$ cat src/rtl/bnn_exec_unit.sv
// BNN execute-stage unit. It holds the matrix-size register and computes an XNOR-popcount
// over the first MS operand bits, LANE bits per cycle, with an optional threshold.
module bnn_exec_unit #(
    parameter int XLEN     = 32,
    parameter int LANE     = 8,
    parameter int MS_RESET = 9
) (
    input  logic            clk,
    input  logic            rst_n,
    input  logic            ms_we_i,
    input  logic            start_i,
    input  logic            en_threshold_i,
    input  logic            flush_i,
    input  logic [XLEN-1:0] op_a_i,
    input  logic [XLEN-1:0] op_b_i,
    input  logic [5:0]      thr_i,
    output logic            busy_o,
    output logic            result_valid_o,
    output logic [XLEN-1:0] result_o,
    output logic [5:0]      ms_o
);
    localparam int NUM_LANES = XLEN / LANE;
    localparam int IDX_W     = (NUM_LANES > 1) ? $clog2(NUM_LANES) : 1;

    typedef enum logic [1:0] {IDLE, ACCUM, DONE} state_t;

    state_t           state_q, state_d;
    logic [5:0]       ms_q, ms_new, ms_eff;
    logic [5:0]       ms_op_q, thr_q;
    logic             en_thr_q;
    logic [XLEN-1:0]  match_q, ms_mask;
    logic [5:0]       acc_q, acc_next, lane_cnt;
    logic [IDX_W-1:0] idx_q;
    logic [LANE-1:0]  lane_vec;
    logic             last_lane, accept;
    logic [XLEN-1:0]  result_q;

    function automatic logic [5:0] sanitize(input logic [5:0] v);
        if (v == 6'd0) return 6'd1;
        if (int'(v) > XLEN) return 6'(XLEN);
        return v;
    endfunction

    assign ms_new = sanitize(op_a_i[5:0]);
    assign ms_eff = ms_we_i ? ms_new : ms_q;
    assign accept = (state_q == IDLE) && start_i && !flush_i;

    // Bits at or above MS are masked off once, when the operands are latched.
    always_comb begin
        // NOTE: every always_comb output gets a default first so that no path infers a latch.
        ms_mask = '0;
        for (int i = 0; i < XLEN; i++) begin
            ms_mask[i] = (i < int'(ms_eff));
        end
    end

    always_comb begin
        lane_vec = LANE'(match_q >> (int'(idx_q) * LANE));
        lane_cnt = '0;
        for (int j = 0; j < LANE; j++) begin
            lane_cnt = lane_cnt + {5'd0, lane_vec[j]};
        end
        acc_next  = acc_q + lane_cnt;
        last_lane = ((int'(idx_q) + 1) * LANE) >= int'(ms_op_q);
    end

    always_comb begin
        state_d = state_q;
        unique case (state_q)
            IDLE:    if (start_i) state_d = ACCUM;
            ACCUM:   if (last_lane) state_d = DONE;
            DONE:    state_d = IDLE;
            default: state_d = IDLE;
        endcase
        if (flush_i) state_d = IDLE;
    end

    always_ff @(posedge clk or negedge rst_n) begin
        // NOTE: sequential state uses non-blocking assignments so all registers update together.
        if (!rst_n) state_q <= IDLE;
        else        state_q <= state_d;
    end

    always_ff @(posedge clk or negedge rst_n) begin
        if (!rst_n) begin
            ms_q     <= 6'(MS_RESET);
            acc_q    <= '0;
            idx_q    <= '0;
            result_q <= '0;
        end else begin
            if (ms_we_i) ms_q <= ms_new;
            if (accept) begin
                acc_q <= '0;
                idx_q <= '0;
            end else if (state_q == ACCUM && !flush_i) begin
                acc_q <= acc_next;
                idx_q <= idx_q + IDX_W'(1);
                // Loaded on the last ACCUM edge so the data is stable during the DONE valid pulse.
                if (last_lane) begin
                    result_q <= en_thr_q ? XLEN'(acc_next >= thr_q) : XLEN'(acc_next);
                end
            end
        end
    end

    // NOTE: the operand latches have no reset because they are only read after a start loads them.
    always_ff @(posedge clk) begin
        if (accept) begin
            match_q  <= ~(op_a_i ^ op_b_i) & ms_mask;
            ms_op_q  <= ms_eff;
            en_thr_q <= en_threshold_i;
            thr_q    <= thr_i;
        end
    end

    assign busy_o         = (state_q != IDLE);
    assign result_valid_o = (state_q == DONE);
    assign result_o       = result_q;
    assign ms_o           = ms_q;
endmodule

$ cat config.mk
export PLATFORM = ihp-sg13g2
export DESIGN_NAME = bnn_exec_unit
export DESIGN_NICKNAME = d
export VERILOG_FILES = /design/src/rtl/bnn_exec_unit.sv
export SDC_FILE = /design/constraint.sdc
export NUM_CORES = 1
export LEC_CHECK = 0
export ABC_AREA = 1
export BUFFER_PORTS_ARGS = -buffer_cell sg13g2_buf_2
export CORE_MARGIN = 25
export CORE_UTILIZATION = 55
export CTS_CLUSTER_DIAMETER = 30
export DETAILED_ROUTE_END_ITERATION = 8
export GPL_ROUTABILITY_DRIVEN = 0
export PLACE_DENSITY = 0.84
export SLEW_MARGIN = 20
export SYNTH_ARGS = -nofsm -noshare
export SYNTH_HDL_FRONTEND = slang
export SYNTH_SLANG_ARGS = --single-unit
$ cat constraint.sdc
create_clock -name clk -period 2.36 [get_ports clk]
set_clock_uncertainty 0.05 [all_clocks]
set_input_delay 0.236 -clock clk [delete_from_list [all_inputs] [get_ports clk]]
set_output_delay 0.236 -clock clk [all_outputs]
set_load 0.05 [all_outputs]
# [Word-level counts from Yosys, hierarchy flattened]
# Index checks and enable logic that the tools add are counted.
[word_totals] elab_cells=90 in_bits=76 register_bits=93
[classes] n_lt_le_gt_ge=35 muxes=17 add_sub_neg=10 reduce_logical=10 bitwise_logic=4 eq_ne=4 n_shift=1
[op_table] op="$lt 5x6->1 const A" n=16
[op_table] op="$lt 4x6->1 const A" n=8
[op_table] op="$mux 6" n=8
[op_table] op="$and 32x32->32" n=1
[op_table] op="$not 32->32" n=1
[op_table] op="$shr 32x5->8" n=1
[op_table] op="$xor 32x32->32" n=1
[op_table] op="$lt 3x6->1 const A" n=4
[op_table] op="$add 6x1->6" n=2
[op_table] op="$ge 6x6->1" n=2
[op_table] op="$lt 1x6->1 const A" n=2
[op_table] op="$lt 2x6->1 const A" n=2
[op_table] op="$mux 2" n=5
[op_table] op="$add 5x1->6" n=1
[op_table] op="$add 6x6->6" n=1
[op_table] op="$gt 6x6->1 const B" n=1
[op_table] op="$logic_not 6->1" n=1
[op_table] op="$ne 3x3->1 const B" n=2
[op_table] op="$add 4x1->5" n=1
[op_table] op="$add 3x1->4" n=1
[op_table] op="$pmux 2 s2" n=1
[op_table] op="$reduce_bool 2->1" n=2
[op_table] op="$add 2x1->3" n=1
[op_table] op="$add 2x1->3 const B" n=1
[op_table] op="11 further kinds" n=15

# [Depth between registers and ports, before layout]
# Gate-level depths: netlist of the first run.
[logic_depth] depth_word=11 depth_mapped=30

# [Least setup slack after synthesis of the first run]
# Ideal clock, no wire load.
[synth_path] path_type="reg-to-reg" from="reg idx_q[1]" to="reg result_q[0] (netlist: result_o[0])" arrival_time_ps=1910 path_slack_ps=280 period_less_slack_ps=2080 path_buffers=1 stages_incl_launch_ff=27 path_cell_list="dfrbpq_1 -> buf_16 -> nand2_2 -> nor2_1 -> nand2b_1 -> nor2_1 -> inv_2 -> nand3_1 -> nand2_1 -> nand2_2 -> nand3_1 -> and2_1 -> xor2_1 -> xor2_1 -> nor2_1 -> nor2b_1 -> xnor2_1 -> inv_1 -> nand2_1 -> nand2_1 -> nand2_1 -> nor2_1 -> nand2_1 -> nor2_2 -> nor2_2 -> nand2_2 -> nand2_2"
[synth_via] elab_chain_cells=11 elab_cells_between_ends=14 classes_between="add/sub (9); order compare (2); shift (1); mux (1); reduce/logical (1)"
[synth_lines] item="start: declaration" line="33" source="logic [IDX_W-1:0] idx_q;"
[synth_lines] item="start signal: assignment" line="97" source="idx_q <= idx_q + IDX_W'(1);"
[synth_lines] item="$shr 32x5->8" line="58" source="lane_vec = LANE'(match_q >> (int'(idx_q) * LANE));"
[synth_lines] item="$add 1x1->2" line="61" source="lane_cnt = lane_cnt + {5'd0, lane_vec[j]};"
[synth_lines] item="$add 2x1->3" line="61"
[synth_lines] item="$add 3x1->4" line="61"
[synth_lines] item="$add 4x1->5" line="61"
[synth_lines] item="$add 5x1->6" line="61"
[synth_lines] item="$add 6x1->6 (2 in series)" line="61"
[synth_lines] item="$add 6x6->6" line="63" source="acc_next = acc_q + lane_cnt;"
[synth_lines] item="$ge 6x6->1" line="100" source="result_q <= en_thr_q ? XLEN'(acc_next >= thr_q) : XLEN'(acc_next);"
[synth_lines] item="$mux 6" line="100"
[synth_lines] item="end signal: assignment" line="100"
[synth_lines] item="end: declaration" line="36" source="logic [XLEN-1:0] result_q;"
# Parallel ways exist; a longest one is shown, timed or not.
# A chain may end at the register's enable or synchronous reset.

# [Worst setup path in the final report of the first run]
[layout_path] from="reg idx_q[0]" to="reg result_q[0] (netlist: result_o[0])"
# The elaborated chain is that of the path after synthesis.

==> flow_summary.yaml, run 1 <==
yosys:
  synthesis.area_um2: 7410
  synth_area_per_cell_um2: 13.9
  synth_cell_types: 30
  synth-seq-cells: 67
  synth_top_area_share_pct: 44.3
  ys_seq_area_share_pct: 44.3
  syn_inst: 533
  synth_top_area_cell: "dfrbpq_1"
  synthTopCellsByArea: "dfrbpq_1 44%, o21ai_1 7.8%, nand2_1 7.5%"
  yosys_warnings: 1
floorplanning:
  nWellTaps: 0
  die_w_um: 166
  rows: 30
  coreArea_um2: 13100
  initial_utilization_pct: 56.7
  io_pins: 116
  fp.dieArea_um2: 27600
  fp.dieH_um: 166
flow_run:
  drv_cap: 0
timing:
  hold_viol_final: 0
  fin_crit_sh_pct: 101
  fmax_mhz: 420
  worstMarginPinSlew_ns: 0.287
  slew_headroom_pct: 88.5
  setup_viol: 1
  whs_ns: 0.0294
  finalSetupTns_ns: -0.0225
  drv_fanout: 1
  rsz0062_at_grt: "true"
  drv_slew: 0
  finalWorstSetupSlack_ns: -0.0225
  min_period_ns: 2.38
pwr:
  powerDensity_nw_per_um2: 576
  total_power_mw: 5.29
  ir_drop_mv: 15.3
  power_leakage_nw: 290
detailed_routing:
  drc: 0
  finalWirelength_um: 17400
  postRouteAntennaNets: 0
  num_vias: 3944
  dr.first_iter.drc_count: 343
  post_drt_wl_per_cell_um: 24.1
  viasPerCell: 5.47
  firstDrtPassIters: 4
clock_network:
  cts_buffers: 17
  tritoncts: "done"
  root_buffer: "buf_4"
  ctsHoldBuffers: 0
  cts.clk_slew.worst_paths_ns: 0.03
  cts.sinks: 67
  htree_levels: 4
  clk_latency_ns: 0.33
  clockBufferDepth: 2
setup_path:
  critical_path.top_delay_family: "simple AND/OR/NAND/NOR gates"
  cp_common_cell: "nand2_2"
  arrival_ns: 2.55
  reg2regPathDepth: 25
  crit_required_ns: 2.53
  crit_path_start_kind: "flop"
  critPathMaxFanout: 7
  crit_slowest_cell: "dfrbpq_2"
  r2r_setup_slack_ns: -0.02
  cpPeakStageDelay_ns: 0.22
  end_kind: "flop"
  crit_type: "flop to flop"
  path_buf_inv: 3
  cp.depth: 25
finish:
  utilization_pct: 70.3
  syn_to_final_growth_pct: 24.0
  diodes: 0
  final_cell_mix: "92 x buf_2, 77 x inv_1, 73 x nand2_1"
  layout.nets: 786
  instances_no_fill: 721
  mostFrequentLayoutCell: "buf_2"
  drive_gt1_share_pct: 20.5
outcome:
  violations: "max-fanout violations, negative setup slack"
  status: "finished with violations"
hold_path:
  hold_depth: 3
  hold_class: "input pin to flop"
global_routing:
  grt_max_degree: 17
  grt_pass1_vias: 3909
  antenna_found_initial: 0
  grt_overflow_total: 0
  grt_pass1_wl_um: 26400
  track_usage_pct: 8.45
placed_design:
  hpwl_um: 14400
  io_buffers: 89
  dp.cells: 680
[sequential cells by signal (all words and copies together) (netlist names)]
signal and flops:
state_q 2, idx_q 2, acc_q 6, thr_q 6
result_o 6, en_thr_q 1, match_q 32, ms_op_q 6
ms_o 6
[Yosys cell counts]
cell,number
nor2_2,5
nand2_1,77
nor2b_1,3
nand3_1,46
a21oi_2,2
nor4_1,2
a22oi_1,9
inv_2,3
tielo,1
dfrbpq_1,67
o21ai_1,64
a221oi_1,5
a21oi_1,11
buf_1,40
buf_16,1
xnor2_1,30
mux2_1,4
nor2b_2,2
and2_1,2
inv_1,64
buf_8,1
xor2_1,11
nor3_1,7
nand2_2,14
nor2_1,44
or2_1,1
tiehi,1
inv_8,1
nand4_1,8
nand2b_1,7
[per-layer routing]
layer	wire, um	up-vias	global-route usage, %
Metal5	12	-	0
Metal1	-	2044	-
Metal3	6920	178	12.2
Metal2	9480	1720	22.9
Metal4	957	2	0
[power by group]
group / switching (mW) / total (mW) / internal, mW
clock network: 0.336 / 0.863 / 0.527
registers: 0.134 / 2.15 / 2.01
logic: 1.39 / 2.28 / 0.893
total: 1.86 / 5.29 / 3.44
[metrics by stage]
stage | worst slack, ns | cell area (um2)
floorplan | 0.280 | 7910
global placement | 0.0494 | 8600
detailed placement | -0.0665 | 8600
CTS | 0.0102 | 9080
global route | -0.203 | 9190
finish | -0.0225 | 9190
[cells by family (layout without fill, tap and decap cells)]
group	Yosys count	after routing	synth area share, %
DFF	67	67	44.3
buffers and inverters	110	229	10.1
AOI/OAI and AO/OA	91	91	11.9
other	2	71	0.196
and+or+nand+nor	218	218	24.5
muxes	4	4	0.979
xor gates and xnor gates	41	41	8.03
[worst paths after layout]
path,startpoint,endpoint
min in group asynchronous,rst_n,result_o[5]
max,idx_q[0],result_o[0]
max reg2reg,idx_q[0],result_o[0]
min reg2reg,match_q[12],match_q[12]
min,thr_i[4],thr_q[4]
max in group asynchronous,rst_n,idx_q[1]
[layout make-up]
class / count / area, um2
clock inverters: 13 / 70.8
tie cells: 71 / 515
repair buffers: 131 / 1130
multi-input cells: 354 / 3400
fillers: 661 / 3880
clock buffers: 17 / 392
inverters: 68 / 388
flip-flops and latches: 67 / 3290
[worst reg2reg max path, stage by stage (launching register included)]
cell      delay (ns)
dfrbpq_2        0.22
buf_8           0.10
nand2_2         0.09
nor2_2          0.08
nand2b_1        0.08
nor2_2          0.05
inv_2           0.04
nand3_1         0.09
nand2_1         0.07
nand2_2         0.07
nand3_1         0.08
and2_1          0.12
xor2_1          0.15
xor2_1          0.16
o21ai_1         0.13
nand2_1         0.08
nand2_2         0.05
nand2_2         0.07
buf_1           0.08
nand3_1         0.04
nand3_1         0.14
nand2_2         0.07
nor2_2          0.04
nor2_2          0.05
nand2_2         0.05
nand2_2         0.03
[repair_timing]
action,CTS,global route
setup buffers,2,13
endpoints found under the hold margin,0,0
pin swaps,2,17
endpoints found under the setup margin,1,9
gates resized for setup,2,11
No activity file was read; power rests on OpenSTA's default activity.
==> run 2: changes to the inputs <==
Clock period 2.36 ns to 2.6 ns, I/O delays scaled along.
==> run 2 against run 1 <==
- the run ends with max-fanout violations unresolved
- utilization fell by 0.50 points
- final cell count is 0.97% lower
- first-iteration DRC count grew 0.29%
- maximum frequency fell by 4.3%
- final area down 0.71%
- routed wire length rose by 1.8%
- flip-flop and latch count unchanged
- global-route usage increased by 0.15 points
- register-to-register slack improved by 0.13 ns
- sequential share of layout area rose by 0.26 points
- count of clock-buffer cells in the layout is the same
==> flow_summary.yaml, run 2 (synthesis results as in run 1) <==
timing:
  fmax_mhz: 402
  fin_crit_sh_pct: 95.7
  finalWorstSetupSlack_ns: 0.111
  drv_slew: 0
  worstMarginPinSlew_ns: 0.306
  rsz0062_at_grt: "true"
  slew_headroom_pct: 87.8
  setup_viol: 0
  min_period_ns: 2.49
  drv_fanout: 1
  hold_viol_final: 0
finish:
  utilization_pct: 69.8
  drive_gt1_share_pct: 20.2
  layout.nets: 779
  largest_reg_flops: 32
  mostFrequentLayoutCell: "buf_2"
  top_register: "match_q"
  final_cell_mix: "89 x buf_2, 76 x inv_1, 74 x nand2_1"
  diodes: 0
  fin_area_um2: 9120
  syn_to_final_growth_pct: 23.1
floorplanning:
  die_w_um: 166
  fp.dieArea_um2: 27600
  fp.dieH_um: 166
  initial_utilization_pct: 56.7
  coreArea_um2: 13100
  nWellTaps: 0
  io_pins: 116
  rows: 30
detailed_routing:
  dr.first_iter.drc_count: 344
  dr.max_layer_used: "Metal5"
  post_drt_wl_per_cell_um: 24.7
  wl_metal3_um: 7080
  drc: 0
  wl_metal2_um: 9340
  firstDrtPassIters: 4
  postRouteAntennaNets: 0
  finalWirelength_um: 17700
  num_vias: 3986
  viasPerCell: 5.58
  metal4WireLength_um: 1240
placed_design:
  dpl_cell_area_um2: 8510
  hpwl_um: 14400
  place_ws_ns: 0.0926
  io_buffers: 89
clock_network:
  tritoncts: "done"
  cts.clk_slew.worst_paths_ns: 0.03
  ctsHoldBuffers: 0
  htree_levels: 4
  root_buffer: "buf_4"
  clk_latency_ns: 0.33
  cts_buffers: 17
  clockBufferDepth: 2
  cts.sinks: 67
pwr:
  power_leakage_nw: 291
  ir_drop_mv: 12.4
  powerDensity_nw_per_um2: 511
global_routing:
  grt_overflow_total: 0
  antenna_found_initial: 0
  grt_max_degree: 17
  track_usage_pct: 8.60
  grt_pass1_wl_um: 27000
  grt_pass1_vias: 3964
setup_path:
  crit_slowest_cell: "dfrbpq_2"
  cpPeakStageDelay_ns: 0.22
  arrival_ns: 2.66
  cp_common_cell: "nand2_2"
  crit_type: "flop to flop"
  critPathMaxFanout: 6
  crit_required_ns: 2.77
  crit_path_start_kind: "flop"
  end_kind: "flop"
hold_path:
  hold_class: "input pin to flop"
flow_run:
  drv_cap: 0
outcome:
  status: "finished with violations"
  violations: "max-fanout violations"
[run 2: stage by stage]
step / setup TNS (ns) / std cells / power [mW] / hold WS, ns
after floorplan: 0 / 602 / 3.30 / 0.218
after global placement: 0 / 670 / 3.60 / 0.231
after detailed placement: 0 / 670 / 3.67 / 0.233
after CTS: 0 / 700 / 4.48 / 0.0466
after global routing: -0.104 / 714 / 4.93 / 0.0357
final: 0 / 714 / 4.66 / 0.0619
[run 2: worst max-delay path: cells and delay by family (launching register included)]
family                 cells  cell delay, ns
AND/OR/NAND/NOR           23            1.59
buffers and inverters      4            0.31
flip-flops                 1            0.22
AO/OA/AOI/OAI              2            0.19
[run 2: what timing repair did]
action                     4_1_cts  5_1_grt
setup endpoints to repair        0        5
setup buffers                    0       14
gates resized for setup          0       13
[run 2: path summary, 6_finish.rpt]
path	start	end	slack, ns	cells after the start
min in group asynchronous	rst_n	state_q[1]	0.07	1
hold reg to reg	result_o[5]	result_o[5]	0.24	2
max in group asynchronous	rst_n	ms_o[2]	1.89	3
hold / removal	thr_i[5]	thr_q[5]	0.06	3
setup / recovery	idx_q[0]	result_o[0]	0.11	29
setup reg to reg	idx_q[0]	result_o[0]	0.11	29
[run 2: layout make-up]
| cell class | count | area (um2) |
|---|---|---|
| fill | 673 | 3940 |
| multi-input combinational | 354 | 3390 |
| sequential | 67 | 3290 |
| timing repair buffer | 124 | 1080 |
| tie | 71 | 515 |
| clock buffer | 17 | 392 |
| inverter | 68 | 390 |
| clock inverter | 13 | 70.8 |
[run 2: routing by layer]
layer / vias to the layer above / global-route usage (%)
Metal3: 192 / 12.5
Metal4: 2 / 0.112
Metal2: 1759 / 23.0
Metal5: - / 0
Metal1: 2033 / -
[run 2: power breakdown]
group | switching [mW] | internal [mW]
logic | 1.22 | 0.710
registers | 0.121 | 1.83
clock network | 0.306 | 0.478
==> run 3: changes to the inputs <==
Settings changed: CORE_MARGIN 25 to default, CTS_BUF_LIST from default to sg13g2_buf_8, MAX_ROUTING_LAYER from default to Metal4.
==> run 3 against run 2 <==
- the run still ends with max-fanout violations unresolved
- first-iteration DRC count decreased by 6.4%
- global-route usage rose by 5.0 points
- die area down 17%
- critical path depth is 2 lower
- sequential power about the same
- combinational power about the same
- largest cell class unchanged
- largest power group unchanged
==> flow_summary.yaml, run 3 (synthesis results as in run 1) <==
detailed_routing:
  dr.first_iter.drc_count: 322
  post_drt_wl_per_cell_um: 22.9
  drc: 0
  finalWirelength_um: 16400
  firstDrtPassIters: 5
  num_vias: 3950
  viasPerCell: 5.53
  postRouteAntennaNets: 0
floorplanning:
  io_pins: 116
  coreArea_um2: 13100
  nWellTaps: 0
  die_w_um: 151
  rows: 30
  initial_utilization_pct: 56.5
  fp.dieH_um: 151
  fp.dieArea_um2: 22800
global_routing:
  antenna_found_initial: 0
  grt_overflow_total: 0
  grt_pass1_wl_um: 25100
  grt_max_degree: 17
  grt_pass1_vias: 3950
  track_usage_pct: 13.6
finish:
  largest_reg_flops: 32
  final_cell_mix: "89 x buf_2, 76 x inv_1, 75 x nand2_1"
  utilization_pct: 69.7
  syn_to_final_growth_pct: 23.3
  mostFrequentLayoutCell: "buf_2"
  top_register: "match_q"
  drive_gt1_share_pct: 20.2
  diodes: 0
  layout.nets: 779
timing:
  hold_viol_final: 0
  min_period_ns: 2.41
  fmax_mhz: 414
  fin_crit_sh_pct: 92.8
  whs_ns: 0.162
  slew_headroom_pct: 79.3
  worstMarginPinSlew_ns: 0.518
  drv_slew: 0
  drv_fanout: 1
  setup_viol: 0
setup_path:
  path_buf_inv: 4
  end_kind: "flop"
  cp_common_cell: "nand2_2"
  crit_path_start_kind: "flop"
  crit_slowest_cell: "dfrbpq_2"
  arrival_ns: 2.47
  crit_type: "flop to flop"
  crit_required_ns: 2.66
  cpPeakStageDelay_ns: 0.23
  critPathMaxFanout: 8
  critical_path.top_delay_family: "simple AND/OR/NAND/NOR gates"
flow_run:
  drv_cap: 0
clock_network:
  tritoncts: "done"
  clockBufferDepth: 2
  clk_latency_ns: 0.22
  root_buffer: "buf_8"
  cts_buffers: 17
  cts.sinks: 67
  cts.clk_slew.worst_paths_ns: 0.03
  htree_levels: 4
outcome:
  status: "finished with violations"
  violations: "max-fanout violations"
pwr:
  clockPowerShare_pct: 17.0
  total_power_mw: 4.65
  power_leakage_nw: 298
  switching_share_pct: 34.3
  p_sw_mw: 1.59
  p_int_mw: 3.05
  powerDensity_nw_per_um2: 509
  ir_drop_mv: 17.3
  seq_power_share_pct: 42.1
  combPwrFrac_pct: 40.9
placed_design:
  io_buffers: 89
  hpwl_um: 13500
hold_path:
  hold_class: "input pin to flop"
==> run 3: final timing paths <==
| kind | start | to | slack (ns) | cells after the start |
|---|---|---|---|---|
| setup / recovery | idx_q[0] | result_o[0] | 0.19 | 27 |
| hold / removal | en_threshold_i | en_thr_q | 0.16 | 3 |
| setup reg to reg | idx_q[0] | result_o[0] | 0.19 | 27 |
| hold reg to reg | result_o[3] | result_o[3] | 0.24 | 2 |
| max in group asynchronous | rst_n | idx_q[1] | 1.81 | 3 |
| min in group asynchronous | rst_n | ms_o[3] | 0.23 | 1 |
==> run 3: final cells by class <==
type / count / area, um2
Inverter: 68 / 390
Sequential cell: 67 / 3290
Clock inverter: 13 / 70.8
Multi-Input combinational cell: 354 / 3390
Fill cell: 659 / 3980
Timing Repair Buffer: 124 / 1090
Tie cell: 71 / 515
Clock buffer: 17 / 401
==> run 3: worst reg2reg max path, stage by stage (launching register included) <==
cell and delay (ns):
dfrbpq_2 0.23, buf_8 0.10, nor2_2 0.07, nor2_2 0.04
nand2_2 0.05, nand2_2 0.07, nand2_2 0.05, nand3_1 0.11
nand3_1 0.06, buf_4 0.10, nand3_1 0.13, nand3_1 0.11
inv_1 0.06, a21oi_2 0.08, xor2_1 0.20, nor2_1 0.08
nor2b_1 0.08, xnor2_1 0.10, inv_2 0.06, nand2_1 0.06
nand2_1 0.04, nand2_1 0.06, nor2_1 0.07, nand2_1 0.07
nor2_2 0.07, nor2_2 0.04, nand2_2 0.03, nand2_2 0.03
==> run 3: metrics by stage <==
step                      instance area [um2]  std cells  TNS, ns  setup slack, ns
after global placement                   8510        670        0            0.247
final                                    9140        714        0            0.186
after CTS                                8980        700        0          0.00458
after global routing                     9140        714  -0.0271          -0.0271
after floorplan                          7910        602        0            0.520
after detailed placement                 8510        670        0           0.0109
==> run 3: power groups by stage <==
stage	clock network (mW)	logic (mW)	registers, mW
5_1_grt	0.843	2.09	1.98
2_1_floorplan	0	1.34	1.97
4_1_cts	0.802	1.74	1.95
3_5_place_dp	0	1.72	1.96
3_3_place_gp	0	1.63	1.96
6_report	0.790	1.90	1.96
==> run 3: routing by layer <==
layer / GRT usage, % / wire length, um
Metal2: 25.2 / 8830
Metal3: 14.9 / 6710
Metal4: 0.386 / 820
Metal5: - / 0
==> run 3: what timing repair did <==
| item | 4_1_cts | 5_1_grt |
|---|---|---|
| setup buffers | 0 | 14 |
| hold endpoints to repair | 0 | 0 |
| hold buffers | 0 | 0 |
| resized for setup | 0 | 12 |
| setup endpoints to repair | 0 | 5 |
